==> src/rtl/serial_twos_complement_pkg.sv <==
// rtl/serial_twos_complement_pkg.sv - shared types and constants for the bit-serial two's-complement unit
package serial_twos_complement_pkg;

    typedef enum logic {
        IDLE  = 1'b0,
        SHIFT = 1'b1
    } state_t;

    localparam logic MODE_NEG = 1'b0;
    localparam logic MODE_ABS = 1'b1;

    // Most-negative value of a w-bit word, i.e. the only value whose negation wraps.
    function automatic logic [31:0] most_neg(input int w);
        return 32'h1 << (w - 1);
    endfunction

endpackage

==> src/rtl/serial_twos_complement_bit_cell.sv <==
// rtl/serial_twos_complement_bit_cell.sv - per-bit copy-through-first-one-then-invert rule
module twos_comp_bit_cell (
    input  logic b,
    input  logic neg,
    input  logic seen_one,
    output logic obit,
    output logic seen_one_next
);

    assign obit          = (neg && seen_one) ? ~b : b;
    assign seen_one_next = seen_one | b;

endmodule

==> src/rtl/serial_twos_complement.sv <==
// rtl/serial_twos_complement.sv - bit-serial negate/absolute-value unit; SERIAL_TWOS_COMPLEMENT_SEROUT_EN adds a serial result stream
module serial_twos_complement
    import serial_twos_complement_pkg::*;
#(
    parameter int WIDTH = 8
) (
    input  logic             clk,
    input  logic             rst,
    input  logic             Start,
    input  logic             Mode,
    input  logic [WIDTH-1:0] In,
    output logic             Busy,
    output logic             Done,
    output logic [WIDTH-1:0] Out,
`ifdef SERIAL_TWOS_COMPLEMENT_SEROUT_EN
    output logic             SerOut,
    output logic             SerValid,
`endif
    output logic             Overflow
);

    localparam int               CNT_W    = $clog2(WIDTH);
    localparam logic [CNT_W-1:0] LAST     = CNT_W'(WIDTH - 1);
    localparam logic [WIDTH-1:0] MOST_NEG = WIDTH'(most_neg(WIDTH));

    state_t           state;
    logic [WIDTH-1:0] sreg;
    // Holds only the WIDTH-1 bits already produced; the final bit goes straight to Out.
    logic [WIDTH-2:0] res_q;
    logic [CNT_W-1:0] count;
    logic             seen_one;
    logic             neg;
    logic             ovf_cand;
    logic             busy_q;
    logic             done_q;
    logic             ovf_q;
    logic [WIDTH-1:0] out_q;

    logic             obit;
    logic             seen_one_next;
    logic [WIDTH-1:0] res_next;
    logic             neg_now;

    twos_comp_bit_cell u_cell (
        .b             (sreg[0]),
        .neg           (neg),
        .seen_one      (seen_one),
        .obit          (obit),
        .seen_one_next (seen_one_next)
    );

    assign res_next = {obit, res_q};
    assign neg_now  = (Mode == MODE_NEG) ? 1'b1 : In[WIDTH-1];

`ifdef SERIAL_TWOS_COMPLEMENT_SEROUT_EN
    logic ser_out_q;
    logic ser_valid_q;

    always_ff @(posedge clk) begin
        if (rst) begin
            ser_out_q   <= 1'b0;
            ser_valid_q <= 1'b0;
        end else begin
            ser_valid_q <= (state == SHIFT);
            if (state == SHIFT) begin
                ser_out_q <= obit;
            end
        end
    end

    assign SerOut   = ser_out_q;
    assign SerValid = ser_valid_q;
`endif

    always_ff @(posedge clk) begin
        if (rst) begin
            state    <= IDLE;
            sreg     <= '0;
            res_q    <= '0;
            count    <= '0;
            seen_one <= 1'b0;
            neg      <= 1'b0;
            ovf_cand <= 1'b0;
            busy_q   <= 1'b0;
            done_q   <= 1'b0;
            ovf_q    <= 1'b0;
            out_q    <= '0;
        end else begin
            done_q <= 1'b0;
            case (state)
                IDLE: begin
                    if (Start) begin
                        sreg     <= In;
                        res_q    <= '0;
                        count    <= '0;
                        seen_one <= 1'b0;
                        neg      <= neg_now;
                        ovf_cand <= (In == MOST_NEG) && neg_now;
                        busy_q   <= 1'b1;
                        state    <= SHIFT;
                    end
                end
                SHIFT: begin
                    sreg     <= sreg >> 1;
                    res_q    <= res_next[WIDTH-1:1];
                    seen_one <= seen_one_next;
                    count    <= count + 1'b1;
                    if (count == LAST) begin
                        out_q  <= res_next;
                        ovf_q  <= ovf_cand;
                        done_q <= 1'b1;
                        busy_q <= 1'b0;
                        state  <= IDLE;
                    end
                end
                default: state <= IDLE;
            endcase
        end
    end

    assign Busy     = busy_q;
    assign Done     = done_q;
    assign Out      = out_q;
    assign Overflow = ovf_q;

endmodule

==> config.mk <==
export PLATFORM = ihp-sg13g2
export DESIGN_NAME = serial_twos_complement
export DESIGN_NICKNAME = d
export VERILOG_FILES = /design/src/rtl/serial_twos_complement_pkg.sv /design/src/rtl/serial_twos_complement_bit_cell.sv /design/src/rtl/serial_twos_complement.sv
export SDC_FILE = /design/constraint.sdc
export NUM_CORES = 1
export LEC_CHECK = 0
export ABC_AREA = 1
export BUFFER_PORTS_ARGS = -buffer_cell sg13g2_buf_2
export CORE_ASPECT_RATIO = 0.9
export CORE_UTILIZATION = 25
export CTS_CLUSTER_DIAMETER = 150
export DETAILED_ROUTE_END_ITERATION = 8
export HOLD_SLACK_MARGIN = 0.15
export SYNTH_ARGS = -nofsm -noshare
export SYNTH_HDL_FRONTEND = slang
export SYNTH_SLANG_ARGS = --single-unit
==> constraint.sdc <==
create_clock -name clk -period 1.1 [get_ports clk]
set_input_delay 0 -clock clk [delete_from_list [all_inputs] [get_ports clk]]
set_output_delay 0 -clock clk [all_outputs]
set_load 0.01 [all_outputs]
==> reports/results.tsv, run 1 <==
metric	value	unit
crit_path_end_kind	register	
cp_data_arrival_time	1.09	ns
num-fill-cells	689	
setup_repair_after_global_routing_missed_its_margin	false	
synthesized_flop_and_latch_total	33	
setup-tns-final	0	ns
worstHoldPathType	register to register	
antenna_violating_nets_post_route	0	
drc	0	
cts_tree	built	
fp.coreArea	10000	um^2
synth.lib_cells_used.distinct	16	
cellLeakagePower	423	nW
final_area	3360	um^2
grt_max_degree	9	
initial_utilization	0.255	
fanout_violations	0	
dr_wl_metal4	82	um
wl_metal2	2.32	mm
global_route.usage.metal2	0.0899	
number_of_warnings_issued_by_yosys	1	
cts_root_buf	buf_4	
diodes	0	
synth-compound-area-share	0.112	
drive_gt1_frac	0.140	
grtUsageTotal	0.0352	
most-common-layout-cells	48 x nand2_1, 33 x dfrbpq_1, 33 x tiehi, 22 x buf_2, 17 x inv_1	
wirelength	4.28	mm
placed_cells	209	
outcome	complete, no violations	
dpl_worst_slack	0.126	ns
metal3_usage	0.0545	
detailedRoute.firstIterationViolations	45	
total_number_of_tap_cells	0	
final_cells	236	
kind_of_critical_path	register to register	
timing.fmax	1020	MHz
power.share.clock	0.256	
dp_hpwl	3.26	mm
final-setup-viol-count	0	
power.switching	0.377	mW
floorplan.io_pins	23	
final_net_count	243	
ff2ff_setup_slack	0.12	ns
syn_inst	151	
placement.io_buffers	22	
muxShareOfSynthArea	0	
cap_viol_max_count	0	
grt.overflow.total	0	
fin_ws	0.119	ns
layout.area.seq	1620	um^2
hold_violations	0	
grt-busiest-layer	Metal2	
tritoncts.num_buffers	9	
finalCriticalPeriod	0.981	ns
worstPathRequired	1.21	ns
detailedRoute.firstPassIterationCount	4	
antenna_found_initial	0	
fin_worst_skew	0.00305	ns
critical_path_fanout_max	7	
clock_path_buffers	2	
grt_use_metal4	0	
synth_simple_gate_area_frac	0.213	
synth_comb_area_leader	simple AND/OR/NAND/NOR gates	
cts.repair_timing.setup_buffer_count	0	
clock_net_sink_count	33	
combinationalPowerShare	0.050	
seq_area_frac_synth	0.632	
clock_latency_reported_for_the_late_side_of_the_worst_skew_pair	0.23	ns
routedWlPerCell	18.2	um
pwr_density_cell	714	nW/um^2
worst_pin_slew	0.308	ns
synthToLayoutAreaGrowth	31.4	%
die_height	131	um
min_period_over_period	0.892	
routed-via-count	1143	
route.detailed.vias_per_inst	4.84	
most_frequent_standard_cell_in_the_layout_excluding_fill_and_tap_cells	nand2_1	
total_die_area	18600	um^2
cts-htree-levels	3	
placedInstanceArea	3020	um^2
maxSlewHeadroom	0.877	
wl_metal3	1.88	mm
syn-mean-instance-area	17.0	um^2
seq_power_share	0.694	
synth_xor_xnor_area_share	0	
fp.dieW	142	um
sw_frac_of_total	0.157	
num_rows	25	
report.final.slew_viol_count	0	
grt_first_pass_wirelength	6.84	mm
p_int	2.03	mW
grt_pass1_vias	1176	
vdd.ir_drop.worst	4290	uV
clkSlewWorstSetupHoldPaths	0.04	ns
worst_setup_path_start_kind	register	
multi_input_comb_area	833	um^2
post_synth_instance_area	2560	um^2
gp_routability_congestion	0.479	
-- metal layers --
| layer | vias up | share of wire |
|---|---|---|
| Metal5 | - | 0 |
| Metal4 | 0 | 0.019 |
| Metal3 | 12 | 0.44 |
| Metal2 | 477 | 0.54 |
| Metal1 | 654 | - |
-- flip-flops by register name (all words and copies together) (netlist names), 3 cells and up --
name,cells
count,3
Out,8
res_q,7
sreg,8
-- logic make-up after synthesis --
| family | count (synthesis) |
|---|---|
| compound gates | 29 |
| buf+inv | 16 |
| flops | 33 |
| other cells | 1 |
| simple gates | 72 |
-- power groups by stage --
stage / clock network, mW / registers (mW) / logic (mW)
6_report: 0.616 / 1.67 / 0.120
5_1_grt: 0.691 / 1.67 / 0.137
4_1_cts: 0.638 / 1.67 / 0.120
3_5_place_dp: 0 / 1.69 / 0.0953
3_3_place_gp: 0 / 1.68 / 0.0947
2_1_floorplan: 0 / 1.68 / 0.0640
-- layout make-up --
cell class / instances / area share
Sequential cell: 33 / 0.481
Multi-Input combinational cell: 101 / 0.248
Timing Repair Buffer: 43 / 0.134
Tie cell: 33 / 0.0712
Clock buffer: 9 / 0.0388
Inverter: 10 / 0.0162
Clock inverter: 7 / 0.0113
-- critical path: stages (launching register included) --
cell and delay, ns:
dfrbpq_1 0.23, nand3_1 0.11, nor2_1 0.05, nor2_1 0.20
buf_1 0.17, nand2_1 0.06, nand2_1 0.04
-- Yosys cell counts (all sizes together) --
cell / instances / area (um^2)
nand2b: 1 / 9.07
inv: 10 / 54.4
o21ai: 2 / 18.1
nor2: 17 / 127
nand2: 48 / 348
dfrbpq: 33 / 1620
buf: 6 / 49.0
nand3: 3 / 27.2
a21oi: 14 / 127
nor2b: 1 / 9.07
a22oi: 13 / 141
tiehi: 1 / 7.26
nor3: 2 / 25.4
-- per-stage QoR --
step                       util  hold slack, ns  power (mW)
after floorplan               -           0.114        1.75
after CTS                 0.336           0.294        2.42
after global routing      0.336           0.298        2.50
after global placement    0.301           0.184        1.78
final                     0.336           0.289        2.40
after detailed placement  0.301           0.186        1.78
-- worst paths after layout --
| check | start | endpoint | cells after the start |
|---|---|---|---|
| worst max register to register | state | Out[5] | 6 |
| worst min register to register | Out[7] | Out[7] | 2 |
| worst max-delay path | state | Out[5] | 6 |
| worst min-delay path | Out[7] | Out[7] | 2 |
-- repair_timing --
item	4_1_cts	5_1_grt
hold endpoints to repair	30	0
gates resized for setup	0	0
hold buffers	11	0
Note: power is estimated with default switching activity, not from simulation.
==> run 2: changes to the inputs <==
--- a/config.mk
+++ b/config.mk
@@ -8,10 +8,11 @@
 export ABC_AREA = 1
 export BUFFER_PORTS_ARGS = -buffer_cell sg13g2_buf_2
 export CORE_ASPECT_RATIO = 0.9
-export CORE_UTILIZATION = 25
+export CORE_UTILIZATION = 50
 export CTS_CLUSTER_DIAMETER = 150
 export DETAILED_ROUTE_END_ITERATION = 8
 export HOLD_SLACK_MARGIN = 0.15
+export PLACE_DENSITY = 0.74
 export SYNTH_ARGS = -nofsm -noshare
 export SYNTH_HDL_FRONTEND = slang
 export SYNTH_SLANG_ARGS = --single-unit
==> run 2 against run 1 <==
  * Sequential power is essentially flat
  * Utilization increased by 36 points
  * Cell count unchanged
  * Die area is 39% lower
  * Power up 0.34%
  * Worst setup slack improved by 0.029 ns
  * Sequential share of layout area down 0.052 points
  * Worst hold slack worse by 0.0022 ns
  * Non-clock buffer count stayed put
  * Combinational power about the same
  * Clock skew grew 0.00075 ns
==> reports/results.tsv, run 2 (synthesized netlist as in run 1, its figures left out) <==
metric	value	unit
outcome	complete, no violations	
initial_utilization	0.532	
vdd.ir_drop.worst	10500	uV
kind_of_critical_path	register to register	
most-common-layout-cells	48 x nand2_1, 33 x dfrbpq_1, 33 x tiehi, 22 x buf_2, 17 x inv_1	
floorplan.io_pins	23	
placement.io_buffers	22	
final_net_count	243	
tritoncts.num_buffers	9	
antenna_violating_nets_post_route	0	
cellLeakagePower	105	nW
setup-tns-final	0	ns
route.detailed.vias_per_inst	5.00	
drive_gt1_frac	0.144	
critical_path_fanout_max	8	
cts.repair_timing.setup_buffer_count	0	
most_frequent_standard_cell_in_the_layout_excluding_fill_and_tap_cells	nand2_1	
final-setup-viol-count	0	
drc	0	
diodes	0	
cp_data_arrival_time	1.04	ns
fp.dieW	110	um
num_rows	17	
worstRegToRegCells	5	
cts_root_buf	buf_4	
gp_routability_congestion	0.468	
setup_repair_after_global_routing_missed_its_margin	false	
fp.coreArea	4810	um^2
detailedRoute.firstIterationViolations	92	
report.final.slew_viol_count	0	
min_path_cells	2	
timing.fmax	1050	MHz
fin_total_pwr	2.41	mW
worst_hold_slack	0.287	ns
clock_net_sink_count	33	
fin_worst_skew	0.00380	ns
worstHoldPathType	register to register	
pwr_density_cell	716	nW/um^2
finalCriticalPeriod	0.952	ns
worst_pin_slew	0.197	ns
maxSlewHeadroom	0.921	
dpl_worst_slack	0.146	ns
cap_viol_max_count	0	
detailedRoute.firstPassIterationCount	4	
clkSlewWorstSetupHoldPaths	0.04	ns
cts_tree	built	
antenna_found_initial	0	
synthToLayoutAreaGrowth	31.5	%
hold_violations	0	
min_period_over_period	0.866	
routed-via-count	1180	
clock_latency_reported_for_the_late_side_of_the_worst_skew_pair	0.22	ns
grtUsageTotal	0.0594	
clock_path_buffers	2	
fanout_violations	0	
worst_setup_path_start_kind	register	
cts-htree-levels	3	
total_die_area	11400	um^2
grt_pass1_vias	1234	
die_height	103	um
final_util	0.700	
grt_max_degree	9	
crit_path_end_kind	register	
grt_first_pass_wirelength	7.30	mm
dp_hpwl	3.20	mm
worstPathRequired	1.19	ns
routedWlPerCell	18.4	um
total_number_of_tap_cells	0	
grt.overflow.total	0	
fin_ws	0.148	ns
wirelength	4.34	mm
==> run 2: power by group <==
group | switching [mW] | internal, mW | total, mW
registers | 0.0129 | 1.65 | 1.67
clock network | 0.302 | 0.319 | 0.621
logic | 0.0696 | 0.0538 | 0.123
==> run 2: what timing repair did <==
item / in CTS / in global routing
endpoints found under the hold margin: 26 / 0
hold buffers: 11 / 0
endpoints found under the setup margin: 0 / 3
resized for setup: 0 / 1
==> run 2: worst paths after layout <==
| path | start | end | slack (ns) |
|---|---|---|---|
| max | state | sreg[7] | 0.15 |
| min | Out[0] | Out[0] | 0.29 |
| max reg2reg | state | sreg[7] | 0.15 |
| min reg2reg | Out[0] | Out[0] | 0.29 |
==> run 2: cell type report <==
cell class | instances | area, um^2
multi-input cells | 101 | 836
clock inverters | 7 | 38.1
clock buffers | 9 | 131
fillers | 237 | 1440
tie cells | 33 | 240
flip-flops and latches | 33 | 1620
inverters | 10 | 54.4
repair buffers | 43 | 452
==> run 2: routing by layer <==
layer,part of all wire,global-route usage,vias up,wire (um)
Metal1,-,-,650,-
Metal2,0.56,0.170,507,2440
Metal3,0.41,0.0778,23,1760
Metal4,0.031,0.00254,0,136
Metal5,0,0,-,0
==> run 2: worst max-delay path, stage by stage, from the launching register on <==
cell and delay (ns):
dfrbpq_1 0.22, buf_1 0.16, nor2_2 0.10, buf_1 0.16, nand2_1 0.09, a21oi_1 0.09
==> run 2: through the flow <==
step / instances / cell area (um^2)
after floorplan: 183 / 2790
after global placement: 209 / 3020
after detailed placement: 209 / 3020
after CTS: 236 / 3360
after global routing: 236 / 3370
final: 236 / 3370
==> run 3: changes to the inputs <==
--- a/config.mk
+++ b/config.mk
@@ -13,6 +13,7 @@
 export DETAILED_ROUTE_END_ITERATION = 8
 export HOLD_SLACK_MARGIN = 0.15
 export PLACE_DENSITY = 0.74
+export RECOVER_POWER = 50
 export SYNTH_ARGS = -nofsm -noshare
 export SYNTH_HDL_FRONTEND = slang
 export SYNTH_SLANG_ARGS = --single-unit
==> run 3 against run 2 <==
  * Clock skew barely moved
  * Die area did not move
  * Power barely moved
  * Clock power barely moved
  * Cell count did not move
  * Combinational power barely moved
  * Non-clock buffer count did not move
  * First-iteration DRC count fell by 14%
  * Utilization fell by 0.41 points
  * Sequential power barely moved
  * Clock-buffer cell count did not move
  * Largest cell class unchanged
==> reports/results.tsv, run 3 (synthesized netlist as in run 1, its figures left out) <==
metric	value	unit
most_frequent_standard_cell_in_the_layout_excluding_fill_and_tap_cells	nand2_1	
routed-via-count	1176	
worst_setup_path_start_kind	register	
worstPathCellList	buf_1 > nor2_2 > buf_1 > nand2_1 > a21oi_1	
antenna_violating_nets_post_route	0	
setup-tns-final	0	ns
maxSlewHeadroom	0.921	
final_area	3350	um^2
vdd.ir_drop.worst	10400	uV
dp_hpwl	3.20	mm
placement.io_buffers	22	
cts_tree	built	
drc	0	
outcome	complete, no violations	
setup_repair_after_global_routing_missed_its_margin	false	
fanout_violations	0	
final-setup-viol-count	0	
timing.critical_path.mode_cell	buf_1	
cp_slowest_cell	dfrbpq_1	
worstReg2RegEnd	sreg[7]	
worst_path_largest_cell_delay	0.22	ns
worst_pin_slew	0.197	ns
timing.fmax	1050	MHz
critical_path_fanout_max	8	
worstHoldPathType	register to register	
placed_cells	209	
synthToLayoutAreaGrowth	30.8	%
pwr_density_cell	720	nW/um^2
gp_routability_congestion	0.468	
grt_pass1_vias	1234	
cp-startpoint	state	
hold_violations	0	
most-common-layout-cells	48 x nand2_1, 33 x dfrbpq_1, 33 x tiehi, 21 x buf_1, 17 x inv_1	
clock_latency_reported_for_the_late_side_of_the_worst_skew_pair	0.22	ns
detailedRoute.firstPassIterationCount	4	
num_rows	17	
fp.dieW	110	um
drive_gt1_frac	0.0975	
report.final.slew_viol_count	0	
initial_utilization	0.532	
detailedRoute.firstIterationViolations	79	
routedWlPerCell	18.3	um
fin_total_pwr	2.41	mW
diodes	0	
worstReg2RegStart	state	
grt.overflow.total	0	
fin_worst_skew	0.00411	ns
final_net_count	243	
final_cells	236	
route.detailed.vias_per_inst	4.98	
total_die_area	11400	um^2
die_height	103	um
tritoncts.num_buffers	9	
timing.critical_path.to	sreg[7]	
min_period_over_period	0.867	
grtUsageTotal	0.0594	
crit_path_end_kind	register	
finalCriticalPeriod	0.954	ns
kind_of_critical_path	register to register	
worstRegToRegCells	5	
clock_path_buffers	2	
placedInstanceArea	3020	um^2
worstPathRequired	1.19	ns
total_number_of_tap_cells	0	
antenna_found_initial	0	
num-fill-cells	245	
cts-htree-levels	3	
wirelength	4.31	mm
fp.coreArea	4810	um^2
clock_net_sink_count	33	
cp_data_arrival_time	1.04	ns
grt_max_degree	9	
cap_viol_max_count	0	
cts_root_buf	buf_4	
grt_first_pass_wirelength	7.30	mm
clkSlewWorstSetupHoldPaths	0.04	ns
floorplan.io_pins	23	
ff2ff_setup_slack	0.15	ns
cellLeakagePower	104	nW
==> run 3: cell types whose count changed in the layout (fill, tap and decap cells not counted) <==
cell and change:
buf_1 +11, buf_2 -11
==> run 3: worst max-delay path: cells and delay by family (launching register included) <==
kind	cells	cell delay (ns)
buffers and inverters	2	0.32
flip-flops	1	0.22
AND/OR/NAND/NOR	2	0.19
AO/OA/AOI/OAI	1	0.09
==> run 3: area by class of cell <==
type / count / area [um^2] / area share
inverters: 10 / 54.4 / 0.0163
tie cells: 33 / 240 / 0.0715
clock buffers: 9 / 131 / 0.0390
multi-input cells: 101 / 836 / 0.250
clock inverters: 7 / 38.1 / 0.0114
repair buffers: 43 / 432 / 0.129
flip-flops and latches: 33 / 1620 / 0.483
==> run 3: power breakdown <==
group,switching [mW],internal [mW]
Sequential,0.0127,1.65
Clock,0.301,0.319
Combinational,0.0699,0.0533
==> run 3: worst min-delay path by stage <==
stage / from / to / slack [ns] / cells past startpoint
finish: Out[0] / Out[0] / 0.28 / 2
floorplan: In[0] / sreg[0] / 0.11 / 2
CTS: Out[1] / Out[1] / 0.29 / 2
detailed placement: rst / neg / 0.18 / 2
global route: count[1] / count[1] / 0.31 / 2
global placement: rst / neg / 0.18 / 2
==> run 3: what timing repair did <==
item	in CTS	in global routing
hold endpoints to repair	26	0
setup endpoints to repair	0	3
setup buffers	0	0
hold buffers	11	0
resized for setup	0	1
==> run 3: metrics by stage <==
stage          hold WS (ns)  utilization  worst slack (ns)
2_1_floorplan         0.114            -             0.315
3_3_place_gp          0.177        0.627             0.154
3_5_place_dp          0.182        0.627             0.146
4_1_cts               0.290        0.699             0.124
5_1_grt               0.305        0.696           0.00187
6_report              0.283        0.696             0.146
==> run 3: metal layers <==
| metal | GRT usage | vias up | routed length [um] |
|---|---|---|---|
| Metal1 | - | 649 | - |
| Metal2 | 0.170 | 511 | 2500 |
| Metal3 | 0.0778 | 16 | 1740 |
| Metal4 | 0.00254 | 0 | 76 |
| Metal5 | 0 | - | 0 |
